File: config.mk
export PLATFORM = ihp-sg13g2
export DESIGN_NAME = mux_arbiter2
export DESIGN_NICKNAME = d
export VERILOG_FILES = /design/src/rtl/mux_arbiter2_pkg.sv /design/src/rtl/mux_arbiter2_out_slot.sv /design/src/rtl/mux_arbiter2.sv
export SDC_FILE = /design/constraint.sdc
export NUM_CORES = 1
export LEC_CHECK = 0
export ABC_AREA = 1
export BUFFER_PORTS_ARGS = -buffer_cell sg13g2_buf_2
export CAP_MARGIN = 30
export CORE_AREA = 20 20 83 86
export DETAILED_ROUTE_END_ITERATION = 8
export DIE_AREA = 0 0 103 106
export GPL_ROUTABILITY_DRIVEN = 0
export HOLD_SLACK_MARGIN = 0.15
export PLACE_DENSITY = 0.68
export SETUP_SLACK_MARGIN = 0.02
export SLEW_MARGIN = 20
export SYNTH_ARGS = -nofsm -noshare
export SYNTH_HDL_FRONTEND = slang
export SYNTH_HIERARCHICAL = 1
export SYNTH_SLANG_ARGS = --single-unit
File: constraint.sdc
create_clock -name clock -period 1.4 [get_ports clock]
set_clock_uncertainty 0.1 [all_clocks]
set_input_delay 0.21 -clock clock [delete_from_list [all_inputs] [get_ports clock]]
set_output_delay 0.21 -clock clock [all_outputs]
set_load 0.01 [all_outputs]
File: src/rtl/mux_arbiter2_pkg.sv
// mux_arbiter2_pkg: shared state encoding and source-select constants for mux_arbiter2
package mux_arbiter2_pkg;
   localparam logic [1:0] ST_IDLE    = 2'd0;
   localparam logic [1:0] ST_GRANT_A = 2'd1;
   localparam logic [1:0] ST_GRANT_B = 2'd2;
   localparam logic SRC_A = 1'b1;
   localparam logic SRC_B = 1'b0;
   typedef enum logic [1:0] {
      IDLE    = ST_IDLE,
      GRANT_A = ST_GRANT_A,
      GRANT_B = ST_GRANT_B
   } state_t;
endpackage

File: src/rtl/mux_arbiter2_out_slot.sv
// mux_arbiter2_out_slot: single-entry valid/ready output register
//  clock, reset_n          clock and synchronous active-low reset
//  fill, fill_data         load a word at the next edge
//  out_valid, out_data     held word, valid until consumed
//  out_ready               downstream consumes when out_valid && out_ready
//  slot_free               a fill this cycle will not overwrite an unconsumed word
module mux_arbiter2_out_slot
   import mux_arbiter2_pkg::*;
#(
   parameter int WIDTH = 8
) (
   input  logic             clock,
   input  logic             reset_n,
   input  logic             fill,
   input  logic [WIDTH-1:0] fill_data,
   input  logic             out_ready,
   output logic             slot_free,
   output logic             out_valid,
   output logic [WIDTH-1:0] out_data
);
   logic             valid_q, valid_d;
   logic [WIDTH-1:0] data_q, data_d;
   always_comb begin
      slot_free = !valid_q || out_ready;
      valid_d   = fill || (valid_q && !out_ready);
      data_d    = fill ? fill_data : data_q;
   end
   always_ff @(posedge clock) begin
      if (!reset_n) begin
         valid_q <= 1'b0;
         data_q  <= '0;
      end else begin
         valid_q <= valid_d;
         data_q  <= data_d;
      end
   end
   assign out_valid = valid_q;
   assign out_data  = data_q;
endmodule

File: src/rtl/mux_arbiter2.sv
// mux_arbiter2: burst-limited round-robin arbiter feeding a single-entry output slot
//  clock, reset_n                clock and synchronous active-low reset
//  req_a/data_a/ack_a            source A handshake (ack combinational)
//  req_b/data_b/ack_b            source B handshake (ack combinational)
//  control                       registered select, 1 = A granted
//  out_data/out_valid/out_ready  registered output word with valid/ready handshake
module mux_arbiter2
   import mux_arbiter2_pkg::*;
#(
   parameter int WIDTH     = 8,
   parameter int MAX_BURST = 4
) (
   input  logic             clock,
   input  logic             reset_n,
   input  logic             req_a,
   input  logic [WIDTH-1:0] data_a,
   output logic             ack_a,
   input  logic             req_b,
   input  logic [WIDTH-1:0] data_b,
   output logic             ack_b,
   output logic             control,
   output logic [WIDTH-1:0] out_data,
   output logic             out_valid,
   input  logic             out_ready
);
   localparam int CW = $clog2(MAX_BURST + 1);
   state_t          state_q, state_d;
   logic [CW-1:0]   cnt_q, cnt_d, cnt_inc;
   logic            last_q, last_d;
   logic            control_q, control_d;
   logic            burst_done, slot_free, fill;
   logic [WIDTH-1:0] fill_data;
   always_comb begin
      // reset_n gate keeps a held grant from acking during the reset cycle
      ack_a      = reset_n && state_q == GRANT_A && req_a && slot_free;
      ack_b      = reset_n && state_q == GRANT_B && req_b && slot_free;
      fill       = ack_a || ack_b;
      fill_data  = ack_a ? data_a : data_b;
      cnt_inc    = cnt_q + CW'(1);
      burst_done = cnt_inc == CW'(MAX_BURST);
      state_d    = state_q;
      cnt_d      = cnt_q;
      last_d     = last_q;
      case (state_q)
         IDLE: state_d = (req_a && req_b) ? (last_q == SRC_A ? GRANT_B : GRANT_A) :
                         req_a ? GRANT_A : req_b ? GRANT_B : IDLE;
         GRANT_A: begin
            if (!req_a) begin
               state_d = req_b ? GRANT_B : IDLE;
               cnt_d   = '0;
            end else if (ack_a) begin
               last_d  = SRC_A;
               cnt_d   = burst_done ? '0 : cnt_inc;
               state_d = (burst_done && req_b) ? GRANT_B : GRANT_A;
            end
         end
         GRANT_B: begin
            if (!req_b) begin
               state_d = req_a ? GRANT_A : IDLE;
               cnt_d   = '0;
            end else if (ack_b) begin
               last_d  = SRC_B;
               cnt_d   = burst_done ? '0 : cnt_inc;
               state_d = (burst_done && req_a) ? GRANT_A : GRANT_B;
            end
         end
         default: state_d = IDLE;
      endcase
      control_d = state_d == GRANT_A;
   end
   always_ff @(posedge clock) begin
      if (!reset_n) begin
         state_q   <= IDLE;
         cnt_q     <= '0;
         last_q    <= SRC_B;
         control_q <= 1'b0;
      end else begin
         state_q   <= state_d;
         cnt_q     <= cnt_d;
         last_q    <= last_d;
         control_q <= control_d;
      end
   end
   assign control = control_q;
   mux_arbiter2_out_slot #(.WIDTH(WIDTH)) u_slot (
      .clock     (clock),
      .reset_n   (reset_n),
      .fill      (fill),
      .fill_data (fill_data),
      .out_ready (out_ready),
      .slot_free (slot_free),
      .out_valid (out_valid),
      .out_data  (out_data)
   );
endmodule

==> out/metrics.yaml, run 1 <==
status: "finished clean"
ant_nets: 0
reg2reg_to: "u_slot/out_data[7]$_SDFFE_PN0P_"
cts_root_buffer: "buf_2"
viasPerCell: 5.03
die_y_um: 106
fillers: 230
slew_viol_final: 0
min_to: "cnt_q[2]$_SDFFE_PN0P_"
seqPwrFrac: 0.678
placed_area_um2: 2030
intPower_uw: 738
cp-end-kind: "output pin"
die-area_um2: 10900
num_io_pins: 33
p_leak_uw: 0.111
reg2regPathDepth: 8
fmax_mhz: 764
hp-start: "cnt_q[2]$_SDFFE_PN0P_"
power_frac_comb: 0.133
overflow: 0
crit_type: "reg2out"
yosys.area.top_type: "dfrbpq_1"
switching_power_uw: 168
critPathMaxStageDelay_ns: 0.25
grt_first_pass_wirelength_mm: 5.16
firstDrtPassIters: 4
cts_max_level: 2
path_clk_slew_ns: 0.05
yosys-top-cells-count: "16 x nand2_1, 15 x dfrbpq_1, 12 x nor2_1"
grt_usage: 0.0446
synth.distinct_cells: 21
cts_sinks: 15
yosysWarnings: 4
cts_buffer_depth: 2
finalPower_uw: 906
cts_resized: 0
cp_slowest_cell: "dfrbpq_1"
setup_viol: 0
cts_buffers: 5
rsz0062_at_grt: "false"
diodes: 0
cts_tree: "done"
grt_pass1_vias: 823
maxCapViolCount: 0
io_buffers: 32
synth_area_um2: 1650
grt_max_degree: 9
antenna_found_initial: 0
clock_latency_ns: 0.18
worstMarginPinSlew_ns: 0.160
clkPwrFrac: 0.189
syn_area_per_cell_um2: 15.8
area_delta_synth_final_pct: 29.7
worst-endpoint-arrival_ns: 1.00
ys.flop_type: "dfrbpq_1"
cp.required_ns: 1.09
synth_top_area_frac: 0.446
fin_cells: 163
drc: 0
critPathMaxFanout: 8
r2r_slack_ns: 0.11
whs_path_depth: 2
reg2reg_from: "control$_SDFF_PN0_"
synthCells: 104
power.density_nw_per_um2: 424
post-place-cells: 153
tns_ns: 0
initial_core_util: 0.437
hp-class: "reg2reg"
finalHoldViolCount: 0
synth.area.top_cells: "dfrbpq_1 45%, mux2_1 8.8%, nand2_1 7.0%"
swShare: 0.185
yosys_register_bits: 15
routed_wl_mm: 3.33
synth-seq-area-share: 0.446
wl_per_cell_um: 20.5
dpl.hpwl_mm: 2.73
rows: 16
slew-limit-headroom: 0.936
fin_nets: 185
setup.worst_path.start_class: "flip-flop"
taps: 0
post-route-period-util: 0.935
drtIter0Drc: 53
min_period_ns: 1.31
max-vdd-ir-drop_uv: 5240
final_area_um2: 2140
drive_above_1_share: 0.337
fp.dieW_um: 103
synth_most_common_cell: "nand2_1"
vias: 820
fanout_violations: 0
core-area_um2: 3770
whs_ns: 0.179
path_cells: "nand3_1 -> nor2_2 -> buf_8 -> buf_2"
-- power by group through the flow --
stage | combinational, uW | sequential, uW | clock (uW)
after floorplan | 70.6 | 624 | 0
after global placement | 113 | 623 | 0
after detailed placement | 117 | 623 | 0
after CTS | 121 | 614 | 178
after global routing | 135 | 615 | 194
final | 121 | 614 | 171
-- flip-flops by register name, indices dropped and copies added (netlist names) --
| register | count |
|---|---|
| state_q | 1 |
| last_q | 1 |
| u_slot/out_data | 8 |
| control | 1 |
| u_slot/out_valid | 1 |
| cnt_q | 3 |
-- how the worst max path moves through the flow --
stage,to,from,cells past startpoint
6_report,ack_a,control$_SDFF_PN0_,4
5_1_grt,ack_a,control$_SDFF_PN0_,4
4_1_cts,ack_a,control$_SDFF_PN0_,4
3_5_place_dp,u_slot/out_data[3]$_SDFFE_PN0P_,req_a,7
3_3_place_gp,u_slot/out_data[2]$_SDFFE_PN0P_,out_ready,9
2_1_floorplan,u_slot/out_data[0]$_SDFFE_PN0P_,control$_SDFF_PN0_,5
-- critical path: cells and delay by family, from the launching register on --
family / cells / cell delay [ns]
AND/OR/NAND/NOR: 2 / 0.36
flip-flops: 1 / 0.25
buffers and inverters: 2 / 0.21
-- cell usage in the layout, fill, tap and decap left out, drive strengths merged --
master	Yosys	routed
buf	2	44
nor2	22	22
nand2	17	17
dfrbpq	15	15
tiehi	2	15
inv	9	10
nor3	9	9
mux2	8	8
nand3	6	6
a21oi	4	4
nor2b	3	3
o21ai	3	3
dlygate4sd3	0	3
and2	2	2
nand2b	2	2
-- repair_timing --
item / CTS / global route
setup buffers: 0 / 1
hold endpoints to repair: 4 / 0
endpoints found under the setup margin: 0 / 1
hold buffers: 3 / 0
-- per-stage QoR --
step	util	setup slack [ns]
2_1_floorplan	-	0.298
3_3_place_gp	0.538	0.142
3_5_place_dp	0.538	0.134
4_1_cts	0.564	0.0548
5_1_grt	0.566	0.00899
6_report	0.566	0.0910
-- metal layers --
layer	wire length, um	track usage
Metal5	13	0
Metal3	1490	0.0734
Metal4	75	0
Metal2	1760	0.110
-- area by class of cell --
| cell class | count | area [um2] | share of cell area |
|---|---|---|---|
| Clock buffer | 5 | 45.4 | 0.0212 |
| Clock inverter | 1 | 5.44 | 0.00255 |
| Inverter | 9 | 90.7 | 0.0424 |
| Multi-Input combinational cell | 76 | 738 | 0.346 |
| Sequential cell | 15 | 735 | 0.344 |
| Tie cell | 15 | 109 | 0.0509 |
| Timing Repair Buffer | 42 | 414 | 0.194 |
-- cells by family (layout without fill, tap and decap cells) --
family,Yosys count,after routing,share of synthesized area
flip-flops,15,15,0.446
multiplexers,8,8,0.0881
AO/OA/AOI/OAI,7,7,0.0385
buffers and inverters,11,57,0.0969
other,2,15,0.00881
AND/OR/NAND/NOR,61,61,0.322
No activity file was read; power rests on OpenSTA's default activity.
==> run 2: changes to the inputs <==
Settings changed: PLACE_DENSITY 0.68 to 0.71.
Clock period 1.4 ns to 1.1 ns, I/O delays scaled along.
==> run 2 against run 1 <==
The run now ends with negative setup slack unresolved; critical path type unchanged; sequential cell count is the same; sequential share of layout area down 4.3 points; critical endpoint unchanged; global-route usage up 0.52 points.
==> out/metrics.yaml, run 2 (synthesized netlist as in run 1, its figures left out) <==
taps: 0  # unchanged
critPathMaxFanout: 8  # unchanged
dpl.hpwl_mm: 2.87  # +5.1%
p_leak_uw: 0.0981  # -11%
clock_latency_ns: 0.19  # about the same
path_clk_slew_ns: 0.06  # about the same
cp-end-kind: "output pin"
final_cell_mix: "41 x buf_2, 18 x buf_1, 15 x tiehi"
final_common_cell: "buf_2"
rsz0062_at_grt: "true"
drive_above_1_share: 0.432  # +0.0943
drtIter0Drc: 54  # +1.9%
min_period_ns: 1.14
area_delta_synth_final_pct: 48.8
cts_sinks: 15  # unchanged
viasPerCell: 4.66  # -7.3%
setup_viol: 6  # +6
maxCapViolCount: 0  # unchanged
worstMarginPinSlew_ns: 0.125  # -0.0349 ns
io_buffers: 32  # unchanged
slew-limit-headroom: 0.950  # +0.0139
drc: 0  # unchanged
grt_max_degree: 9  # unchanged
initial_core_util: 0.437  # unchanged
max-vdd-ir-drop_uv: 3620  # -31%
violations: "negative setup slack"
grt_usage: 0.0498  # +0.00520
rows: 16  # unchanged
cts_buffer_depth: 2  # unchanged
cts_root_buffer: "buf_2"
routed_wl_mm: 3.78  # +13%
vias: 853  # +4.0%
overflow: 0  # unchanged
grt_pass1_vias: 937  # +14%
wl_metal3_mm: 1.51  # +1.4%
firstDrtPassIters: 4  # unchanged
fanout_violations: 0  # unchanged
hp-class: "in2reg"
num_io_pins: 33  # unchanged
status: "finished, violations left"
fmax_mhz: 880
wl_metal2_mm: 2.17  # +24%
core-area_um2: 3770  # unchanged
grt_first_pass_wirelength_mm: 5.87  # +14%
cts_tree: "done"
cts_buffers: 5  # unchanged
die_y_um: 106  # unchanged
wl_per_cell_um: 20.7  # +1.1%
fin_nets: 203  # +9.7%
diodes: 0  # unchanged
finalHoldViolCount: 0  # unchanged
cp.required_ns: 0.83  # -0.26 ns
finish.utilization: 0.650  # +0.0832
post-route-period-util: 1.03
dr_wl_metal4_um: 103  # +37%
setup.worst_path.start_class: "flip-flop"
post-route-worst-setup-slack_ns: -0.0369  # -0.128 ns
power.density_nw_per_um2: 501  # +18%
fp.dieW_um: 103  # unchanged
die-area_um2: 10900  # unchanged
cts_max_level: 2  # unchanged
crit_type: "reg2out"
slew_viol_final: 0  # unchanged
ctsHoldBuffers: 0  # -3
finalPower_uw: 1230  # +36%
antenna_found_initial: 0  # unchanged
largest_register_ffs: 8  # unchanged
worst-endpoint-arrival_ns: 0.87  # -0.13 ns
ant_nets: 0  # unchanged
==> run 2: changes by cell type in the layout (fill, tap and decap cells not counted), moves of 2 or more <==
cell / delta
dfrbpq_1: -2
buf_2: +4
nor3_1: -2
dfrbpq_2: +2
nor3_2: +2
a21oi_2: +3
buf_1: +13
a21oi_1: -3
nand2_1: -6
buf_8: +6
nand2_2: +6
dlygate4sd3_1: -3
==> run 2: timing repair <==
action / in CTS / in global routing
resized for setup: 6 / 21
pin swaps: 9 / 15
setup endpoints to repair: 10 / 16
setup buffers: 9 / 9
==> run 2: power breakdown <==
group | internal (uW) | switching [uW]
logic | 107 | 93.2
registers | 770 | 13.1
clock network | 113 | 132
==> run 2: final timing paths <==
kind                         start                               to  slack, ns  depth (start not counted)
min                      out_ready      u_slot/out_valid$_SDFF_PN0_       0.16                          5
max reg2reg     control$_SDFF_PN0_  u_slot/out_data[0]$_SDFFE_PN0P_      -0.02                          8
max             control$_SDFF_PN0_                            ack_a      -0.04                          4
min reg2reg  cnt_q[2]$_SDFFE_PN0P_            cnt_q[2]$_SDFFE_PN0P_       0.19                          2
==> run 2: metal layers <==
metal | vias up | track usage | share of wire
Metal5 | - | 0 | 0
Metal4 | 0 | 0.00552 | 0.027
Metal3 | 12 | 0.0737 | 0.40
Metal2 | 353 | 0.129 | 0.57
Metal1 | 488 | - | -
==> run 2: worst max-delay path, stage by stage (launching register included) <==
cell	delay, ns
dfrbpq_2	0.23
nand3_1	0.14
nor2_2	0.12
buf_8	0.12
buf_8	0.07
==> run 2: cell type report <==
| type | count | area [um2] |
|---|---|---|
| repair buffers | 60 | 653 |
| tie cells | 15 | 109 |
| flip-flops and latches | 15 | 738 |
| multi-input cells | 76 | 795 |
| clock inverters | 1 | 5.44 |
| clock buffers | 7 | 59.9 |
| fillers | 208 | 1320 |
| inverters | 9 | 90.7 |
==> run 2: stage by stage <==
stage / cell area, um2 / hold slack [ns] / TNS (ns) / setup WS (ns) / instances
floorplan: 1750 / 0.153 / 0 / 0.0338 / 117
global placement: 2100 / 0.167 / -0.00674 / -0.00674 / 160
detailed placement: 2100 / 0.179 / -0.0424 / -0.0200 / 160
CTS: 2260 / 0.158 / -0.0637 / -0.0309 / 177
global route: 2450 / 0.152 / -0.859 / -0.109 / 183
finish: 2450 / 0.163 / -0.104 / -0.0369 / 183
==> run 3: changes to the inputs <==
Settings changed: REMOVE_ABC_BUFFERS from default to 1.
==> run 3 against run 2 <==
The flow still finishes with violations (negative setup slack); register-to-register slack is essentially flat; fmax is 1.7% higher; worst hold slack got worse by 0.0063 ns; power is 3.2% lower; combinational power shrank 5%; sequential cell count unchanged; routed wire length fell by 3.6%; core utilization fell by 2.5 points; design area down 3.8%; critical path depth increased by 5; non-clock buffer count fell by 2; critical endpoint is now u_slot/out_data[1]$_SDFFE_PN0P_; largest power group unchanged.
==> out/metrics.yaml, run 3 (synthesized netlist as in run 1, its figures left out) <==
status: "finished, violations left"
violations: "negative setup slack"
post-route-worst-setup-slack_ns: -0.0181  # +0.0189 ns
critPathMaxFanout: 8  # unchanged
vias: 889  # +4.2%
io_buffers: 32  # unchanged
diodes: 0  # unchanged
cp-end-kind: "flip-flop"
setup.worst_path.start_class: "flip-flop"
dr_wl_metal4_um: 171  # +66%
core-area_um2: 3770  # unchanged
drc: 0  # unchanged
reg2reg_to: "u_slot/out_data[1]$_SDFFE_PN0P_"
num_io_pins: 33  # unchanged
cts_sinks: 15  # unchanged
firstDrtPassIters: 4  # unchanged
whs_path_depth: 4  # -1
final_common_cell: "buf_2"
largest_register_ffs: 8  # unchanged
grt_pass1_vias: 891  # -4.9%
grt_first_pass_wirelength_mm: 5.49  # -6.5%
die-area_um2: 10900  # unchanged
cts_buffer_depth: 2  # unchanged
highest_layer: "Metal5"
overflow: 0  # unchanged
min_to: "u_slot/out_data[0]$_SDFFE_PN0P_"
swShare: 0.194  # -0.000450
hp-start: "data_a[0]"
fp.dieW_um: 103  # unchanged
crit_type: "reg2reg"
r2r_slack_ns: -0.02  # about the same
finalHoldViolCount: 0  # unchanged
dpl.hpwl_mm: 2.82  # -1.8%
power_frac_comb: 0.159  # -0.004
final_area_um2: 2360  # -3.8%
taps: 0  # unchanged
cts_max_level: 2  # unchanged
post-route-period-util: 1.02  # -0.0172
fanout_violations: 0  # unchanged
wl_metal3_mm: 1.50  # -0.27%
viasPerCell: 4.97  # +6.5%
rows: 16  # unchanged
max-vdd-ir-drop_uv: 2950  # -18%
die_y_um: 106  # unchanged
reg2reg_from: "state_q[1]$_SDFF_PN0_"
final_cell_mix: "42 x buf_2, 15 x tiehi, 15 x buf_1"
cp.required_ns: 1.07  # +0.24 ns
setup_viol: 4  # -2
initial_core_util: 0.437  # unchanged
slew-limit-headroom: 0.950  # about the same
register_area_um2: 738  # unchanged
seqPwrFrac: 0.657  # +0.019
clkPwrFrac: 0.184  # -0.015
tns_ns: -0.0417  # +0.0624 ns
intPower_uw: 959  # -3.2%
fillers: 212  # +1.9%
worst-endpoint-arrival_ns: 1.09  # +0.22 ns
wl_metal2_mm: 1.97  # -9.3%
wl_per_cell_um: 20.4  # -1.4%
reg2regPathDepth: 9  # +1
power.density_nw_per_um2: 504  # +0.56%
placed_area_um2: 2110  # +0.60%
rsz0062_at_grt: "true"
ant_nets: 0  # unchanged
area_delta_synth_final_pct: 43.2
maxCapViolCount: 0  # unchanged
p_leak_uw: 0.102  # +3.5%
grt_usage: 0.0480  # -0.00183
switching_power_uw: 230  # -3.5%
fin_nets: 201  # -0.99%
antenna_found_initial: 0  # unchanged
cts_buffers: 5  # unchanged
cts_tree: "done"
min_period_ns: 1.12  # -0.0189 ns
grt_max_degree: 9  # unchanged
cts_root_buffer: "buf_2"
drtIter0Drc: 56  # +3.7%
path_clk_slew_ns: 0.05  # about the same
slew_viol_final: 0  # unchanged
drive_above_1_share: 0.441  # +0.00965
multiInputGateArea_um2: 800  # +0.68%
hp-class: "in2reg"
fmax_mhz: 894  # +1.7%
clock_latency_ns: 0.18  # about the same
routed_wl_mm: 3.65  # -3.6%
worstMarginPinSlew_ns: 0.126  # +0.000550 ns
==> run 3: cell types whose count changed in the layout (fill, tap and decap cells not counted), moves of 2 or more <==
cell,previous run,this run
buf_8,7,4
nor2_2,10,12
buf_1,18,15
nor2_1,12,10
==> run 3: timing repair <==
action / in CTS / in global routing
setup endpoints to repair: 12 / 16
resized for setup: 6 / 19
setup buffers: 6 / 6
pin swaps: 8 / 11
hold buffers: 1 / 0
hold endpoints to repair: 1 / 0
==> run 3: stage by stage <==
step | util | hold WS (ns) | power, uW | setup WS (ns) | cells
final | 0.625 | 0.156 | 1190 | -0.0181 | 179
after global routing | 0.625 | 0.151 | 1230 | -0.0921 | 179
after CTS | 0.596 | 0.156 | 1180 | -0.0375 | 175
after detailed placement | 0.560 | 0.171 | 951 | -0.0120 | 162
after global placement | 0.560 | 0.169 | 946 | -0.000633 | 162
after floorplan | - | 0.153 | 877 | -0.278 | 115
==> run 3: power by group through the flow <==
stage / clock network [uW] / registers (uW) / logic, uW
floorplan: 0 / 794 / 82.4
global placement: 0 / 790 / 155
detailed placement: 0 / 791 / 160
CTS: 225 / 781 / 169
global route: 239 / 782 / 207
finish: 218 / 782 / 189
==> run 3: final cells by class <==
type                       instances  area share
multi-input combinational         76       0.339
sequential                        15       0.313
timing repair buffer              58       0.242
tie                               15      0.0462
inverter                           9      0.0385
clock buffer                       5      0.0192
clock inverter                     1     0.00231
==> run 3: worst max-delay path: stages, from the launching register on <==
cell	delay [ns]
dfrbpq_2	0.21
buf_2	0.08
nand3_1	0.10
buf_1	0.10
a21oi_2	0.10
buf_8	0.12
inv_16	0.04
buf_4	0.08
nor2_2	0.04
nor3_1	0.03
==> run 3: layer usage <==
metal,global-route usage,vias to the layer above
Metal1,-,482
Metal2,0.130,366
Metal3,0.0708,39
Metal4,0,2
Metal5,0,-
==> run 3: how the worst max path moves through the flow <==
| stage | startpoint | end | slack (ns) |
|---|---|---|---|
| finish | state_q[1]$_SDFF_PN0_ | u_slot/out_data[1]$_SDFFE_PN0P_ | -0.02 |
| global route | state_q[1]$_SDFF_PN0_ | ack_a | -0.09 |
| global placement | control$_SDFF_PN0_ | u_slot/out_valid$_SDFF_PN0_ | -0.0006 |
| CTS | state_q[1]$_SDFF_PN0_ | ack_b | -0.04 |
| detailed placement | control$_SDFF_PN0_ | u_slot/out_valid$_SDFF_PN0_ | -0.01 |
| floorplan | control$_SDFF_PN0_ | u_slot/out_data[0]$_SDFFE_PN0P_ | -0.28 |
